$ cat config.mk
export PLATFORM = ihp-sg13g2
export DESIGN_NAME = mmio_peripheral_bank
export DESIGN_NICKNAME = d
export VERILOG_FILES = /design/src/rtl/mmio_peripheral_bank.sv
export SDC_FILE = /design/constraint.sdc
export NUM_CORES = 1
export LEC_CHECK = 0
export ABC_AREA = 1
export BUFFER_PORTS_ARGS = -buffer_cell sg13g2_buf_1
export CAP_MARGIN = 30
export CORE_ASPECT_RATIO = 0.9
export CORE_UTILIZATION = 30
export CTS_CLUSTER_DIAMETER = 30
export DETAILED_ROUTE_END_ITERATION = 6
export PLACE_DENSITY = 0.58
export SYNTH_ARGS = -nofsm -noshare
export SYNTH_HDL_FRONTEND = slang
export SYNTH_SLANG_ARGS = --single-unit
$ cat constraint.sdc
create_clock -name clock -period 5.45 [get_ports clock]
set_clock_uncertainty 0.15 [all_clocks]
set_input_delay 0.545 -clock clock [delete_from_list [all_inputs] [get_ports clock]]
set_output_delay 0.545 -clock clock [all_outputs]
set_load 0.02 [all_outputs]
$ cat src/rtl/mmio_peripheral_bank.sv
// Memory-mapped store target: scratch register bank plus a FIFO-backed TX port.
// Each store completes with a one-cycle write_complete pulse after a fixed latency.
module mmio_peripheral_bank #(
   parameter int unsigned    XLEN             = 32,
   parameter logic [XLEN-1:0] BASE_ADDR       = XLEN'(32'h0001_0000),
   parameter int unsigned    NUM_REGS         = 8,
   parameter int unsigned    COMPLETE_LATENCY = 5,
   parameter int unsigned    FIFO_DEPTH       = 4
) (
   input  logic            clock,
   input  logic            reset,
   input  logic [XLEN-1:0] mmio_addr,
   input  logic [XLEN-1:0] mmio_value,
   input  logic [1:0]      mmio_width,
   input  logic            mmio_enable,
   output logic [XLEN-1:0] mmio_r_data,
   output logic            mmio_write_complete,
   output logic            tx_valid,
   output logic [XLEN-1:0] tx_data,
   input  logic            tx_ready,
   output logic            err
);

   localparam int unsigned CNT_W  = $clog2(COMPLETE_LATENCY + 1);
   localparam int unsigned PTR_W  = $clog2(FIFO_DEPTH);
   localparam int unsigned FCNT_W = PTR_W + 1;
   localparam logic [CNT_W-1:0] LAT_M1 = CNT_W'(COMPLETE_LATENCY - 1);

   typedef enum logic [1:0] {S_IDLE, S_WAIT, S_HOLD} state_t;

   state_t            state_q, state_d;
   logic [CNT_W-1:0]  cnt_q, cnt_d;
   logic [XLEN-1:0]   addr_q, value_q;
   logic [1:0]        width_q;
   logic              load, commit, reached, blocked;
   logic [XLEN-1:0]   regs_q [NUM_REGS];
   logic              err_q, wc_q;
   logic [XLEN-1:0]   fifo_q [FIFO_DEPTH];
   logic [PTR_W-1:0]  wr_ptr_q, rd_ptr_q;
   logic [FCNT_W-1:0] fcount_q;
   logic              fifo_full, fifo_empty, push, pop;

   // Request seen by decode: live inputs while idle, latched copy afterwards
   logic [XLEN-1:0] req_addr, req_value, req_off, req_idx;
   logic [1:0]      req_width;
   logic            req_hit, req_tx, req_align, req_ok;
   logic [XLEN-1:0] lane_val, lane_mask, wr_data, wr_mask;

   always_comb begin
      req_addr  = (state_q == S_IDLE) ? mmio_addr  : addr_q;
      req_value = (state_q == S_IDLE) ? mmio_value : value_q;
      req_width = (state_q == S_IDLE) ? mmio_width : width_q;
      req_off   = req_addr - BASE_ADDR;
      req_idx   = req_off >> 2;
      req_hit   = req_idx <= XLEN'(NUM_REGS);
      req_tx    = req_idx == XLEN'(NUM_REGS);
      lane_val  = req_value;
      lane_mask = '1;
      req_align = 1'b0;
      case (req_width)
         2'd0: begin
            lane_val  = XLEN'(req_value[7:0]);
            lane_mask = XLEN'(8'hFF);
            req_align = 1'b1;
         end
         2'd1: begin
            lane_val  = XLEN'(req_value[15:0]);
            lane_mask = XLEN'(16'hFFFF);
            req_align = ~req_addr[0];
         end
         2'd2:    req_align = (req_addr[1:0] == 2'b00);
         default: req_align = 1'b0;
      endcase
      req_ok  = req_hit & req_align;
      wr_data = lane_val  << {req_addr[1:0], 3'b000};
      wr_mask = lane_mask << {req_addr[1:0], 3'b000};
   end

   assign fifo_full  = (fcount_q == FCNT_W'(FIFO_DEPTH));
   assign fifo_empty = (fcount_q == '0);
   assign pop        = ~fifo_empty & tx_ready;
   assign blocked    = req_ok & req_tx & fifo_full & ~pop;
   assign push       = commit & req_ok & req_tx;

   // Sequencer state register
   always_ff @(posedge clock) begin
      if (reset) begin
         state_q <= S_IDLE;
         cnt_q   <= '0;
      end else begin
         state_q <= state_d;
         cnt_q   <= cnt_d;
      end
   end

   // Next state; the commit edge is the one on which the counter would reach the latency
   always_comb begin
      state_d = state_q;
      cnt_d   = cnt_q;
      load    = 1'b0;
      commit  = 1'b0;
      reached = 1'b0;
      case (state_q)
         S_IDLE: begin
            if (mmio_enable) begin
               load    = 1'b1;
               cnt_d   = CNT_W'(1);
               state_d = S_WAIT;
               reached = (COMPLETE_LATENCY == 1);
            end
         end
         S_WAIT: begin
            reached = (cnt_q >= LAT_M1);
            if (!reached) cnt_d = cnt_q + CNT_W'(1);
         end
         S_HOLD: begin
            if (!mmio_enable) state_d = S_IDLE;
         end
         default: state_d = S_IDLE;
      endcase
      if (reached && !blocked) begin
         commit  = 1'b1;
         state_d = S_HOLD;
      end
   end

   // Datapath: latches, register bank, error flag, FIFO pointers
   always_ff @(posedge clock) begin
      if (reset) begin
         addr_q   <= '0;
         value_q  <= '0;
         width_q  <= '0;
         err_q    <= 1'b0;
         wc_q     <= 1'b0;
         wr_ptr_q <= '0;
         rd_ptr_q <= '0;
         fcount_q <= '0;
         for (int unsigned i = 0; i < NUM_REGS; i++) regs_q[i] <= '0;
      end else begin
         wc_q <= commit;
         if (load) begin
            addr_q  <= mmio_addr;
            value_q <= mmio_value;
            width_q <= mmio_width;
         end
         if (commit && !req_ok) err_q <= 1'b1;
         if (commit && req_ok && !req_tx) begin
            for (int unsigned i = 0; i < NUM_REGS; i++)
               if (req_idx == XLEN'(i)) regs_q[i] <= (regs_q[i] & ~wr_mask) | (wr_data & wr_mask);
         end
         if (push) wr_ptr_q <= wr_ptr_q + PTR_W'(1);
         if (pop)  rd_ptr_q <= rd_ptr_q + PTR_W'(1);
         if (push && !pop)      fcount_q <= fcount_q + FCNT_W'(1);
         else if (pop && !push) fcount_q <= fcount_q - FCNT_W'(1);
      end
   end

   // FIFO storage needs no reset: contents are only visible through tx_valid
   always_ff @(posedge clock) begin
      if (push) fifo_q[wr_ptr_q] <= lane_val;
   end

   // Readback decode
   logic [XLEN-1:0] rd_off, rd_idx;
   always_comb begin
      rd_off      = mmio_addr - BASE_ADDR;
      rd_idx      = rd_off >> 2;
      mmio_r_data = '0;
      for (int unsigned i = 0; i < NUM_REGS; i++)
         if (rd_idx == XLEN'(i)) mmio_r_data = regs_q[i];
      if (rd_idx == XLEN'(NUM_REGS))
         mmio_r_data = XLEN'({fcount_q, 5'b00000, err_q, fifo_full, fifo_empty});
   end

   assign mmio_write_complete = wc_q;
   assign tx_valid            = ~fifo_empty;
   assign tx_data             = fifo_q[rd_ptr_q];
   assign err                 = err_q;

endmodule

==> impl_metrics.ini <==
[synth]
syn_inst = 2746
synthTopCellsByArea = dfrbpq_1, o21ai_1, a21oi_1, nand3_1, nand2_1
ys_seq_area_share_pct = 51.5
synth.most_common_cell = o21ai_1
synth_cell_types = 32
synth_top_area_share_pct = 51.5
yosysWarnings = 1
ys.flop_type = dfrbpq_1
yosys.area.top_type = dfrbpq_1
synth_area_um2 = 44300
synthTopCellsByCount = o21ai_1, dfrbpq_1, a21oi_1
ys_ff_latch = 466
postSynthAreaPerCell_um2 = 16.1

[run_status]
outcome = finished, violations left
violations = max-fanout violations

[clock_network]
ctsHoldBuffers = 0
path_clk_slew_ps = 20
cts_setup_buffers = 0
cts_buffers = 210
cts_tree = built
clockBufferDepth = 4
cts_resized = 0
cts_root_buffer = buf_16
cts_sinks = 466
htree_levels = 5
insertion_delay_ps = 400

[setup_path]
path_common_cell = buf_1
crit_arrival_ps = 2950
crit_chain = buf_1, nor2_1, nand2b_1, nor3_1, nand4_1, nor2b_1, and2_1, nand2_1, inv_1, buf_1, buf_1, buf_1, a22oi_1, nand4_1, buf_1
crit_type = input pin to primary output
slowest_stage = nand4_1
crit_path_end_kind = primary output
crit_fanout = 7
cp_slowest_stage_delay_ps = 350
startpoint_type = input pin
reg2regPathDepth = 15
crit_required_ps = 4760

[sta]
fin_crit_ps = 3650
fmax_mhz = 274
rsz0062_at_grt = no
tns_ps = 0
setup_viol = 0
hold_viol_final = 0
relSlewSlack_pct = 58.3
drv_fanout = 1
finalMaxSlewViolations = 0
worst_slew_pin_slew_ps = 1050
fin_crit_sh_pct = 66.9

[final_layout]
postLayoutCellArea_um2 = 57300
diodes = 0
drive_gt1_share_pct = 7.71
layout.nets = 3655
syn_to_final_growth_pct = 29.3
fill_cells = 9108
final_cells = 3696

[power]
ir_worst_vdd_mv = 4.71
p_leak_nw = 5980
cellPowerDensity_nw_per_um2 = 229
p_total_mw = 13.1

[floorplan]
rows = 96
io_pins = 137
core_um2 = 147000
start_util_pct = 30.2
die_y_um = 400
dieArea_um2 = 176000
die_w_um = 440
tap_cells = 0

[route]
dr.first_iter.drc_count = 1259
vias = 21900
wl_per_cell_um = 29.5
drc = 0
wl_um = 109000
wl_metal3_um = 50600
metal2_length_um = 55400
dr_wl_metal4_um = 3110
first_pass_iters = 5
vias_per_cell = 5.94
ant_nets = 0

[global_route]
globalRouteOverflowTotal = 0
grt_antenna_before_repair = 0
grt_usage_pct = 7.94
grt_max_degree = 17
grt_pass1_wl_um = 162000
grt_pass1_vias = 22100

[placed_design]
placed_cell_area_um2 = 46900
hpwlAfterDp_um = 82400
routabilityCongestion = 0.489
port_buffers = 136
dpl.cell_count = 3373

[flow_run]
drv_cap = 0

[worst_hold_path]
holdPathStages = 2
hp-class = register to register
[cells by family after synthesis]
| logic type | after synthesis | share of synthesized area (%) |
|---|---|---|
| buffers and inverters | 421 | 10.9 |
| other | 1 | 0.0164 |
| multiplexers | 1 | 0.0409 |
| flip-flops | 466 | 51.5 |
| AO/OA/AOI/OAI | 1100 | 23.4 |
| XOR/XNOR | 3 | 0.0982 |
| AND/OR/NAND/NOR | 754 | 14.1 |
[area by class of cell]
type / count / area [µm²] / share of cell area [%]
clock buffer: 221 / 9810 / 17.1
clock inverter: 102 / 648 / 1.13
sequential: 466 / 22800 / 39.8
tie: 466 / 3380 / 5.90
inverter: 133 / 731 / 1.28
multi-input combinational: 1858 / 16700 / 29.1
timing repair buffer: 450 / 3270 / 5.70
[final timing paths]
path | endpoint | slack, ps | startpoint
worst min-delay path | addr_q[7] | 130 | addr_q[7]
worst max register to register | regs_q[0][125] | 1900 | state_q[1]
worst min register to register | addr_q[7] | 130 | addr_q[7]
worst max-delay path | mmio_r_data[14] | 1800 | mmio_addr[27]
[sequential cells by signal, indices dropped and copies added (netlist names), 2 cells and up, named ones only]
name	cells
regs_q	256
fifo_q	128
addr_q	32
value_q	32
cnt_q	3
fcount_q	3
rd_ptr_q	2
state_q	2
width_q	2
wr_ptr_q	2
[metrics by stage]
step | hold slack [ps] | utilization (%) | setup slack (ps)
after floorplan | 115 | - | 3130
after global placement | 125 | 31.9 | 1870
after detailed placement | 131 | 31.9 | 1790
after CTS | 137 | 39.0 | 1780
after global routing | 113 | 39.0 | 1440
final | 133 | 39.0 | 1800
[critical path, delay by kind of cell]
family                 cells  cell delay (ps)
buffers and inverters      6             1100
AOI/OAI and AO/OA          1               90
and+or+nand+nor            8             1220
[power by group]
part	internal [mW]	switching, mW
Sequential	4.71	0.0193
Combinational	0.168	0.539
Clock	5.81	1.90
[cell usage in the layout, fill, tap and decap left out]
| cell type | n |
|---|---|
| o21ai_1 | 488 |
| dfrbpq_1 | 466 |
| tiehi | 466 |
| buf_1 | 450 |
| a21oi_1 | 437 |
| nand2_1 | 278 |
| nand3_1 | 272 |
| buf_16 | 211 |
| inv_1 | 184 |
| a22oi_1 | 154 |
| nor2_1 | 117 |
| inv_2 | 49 |
| nand4_1 | 35 |
| a221oi_1 | 14 |
| nor3_1 | 13 |
| and2_1 | 11 |
| buf_8 | 10 |
| nor2b_1 | 8 |
| a21o_1 | 7 |
| nand2b_1 | 6 |
| nor2_2 | 5 |
| nor3_2 | 4 |
| inv_4 | 2 |
| nand2_2 | 2 |
| xnor2_1 | 2 |
| nor2b_2 | 1 |
| mux2_1 | 1 |
| nor4_2 | 1 |
| xor2_1 | 1 |
| nor4_1 | 1 |
[per-layer routing]
metal	part of all wire (%)	GRT usage, %	up-vias
Metal5	0.010	0	-
Metal4	2.8	0.179	2
Metal3	46	13.4	444
Metal2	51	18.6	10100
Metal1	-	-	11400
No activity file was read; power rests on OpenSTA's default activity.
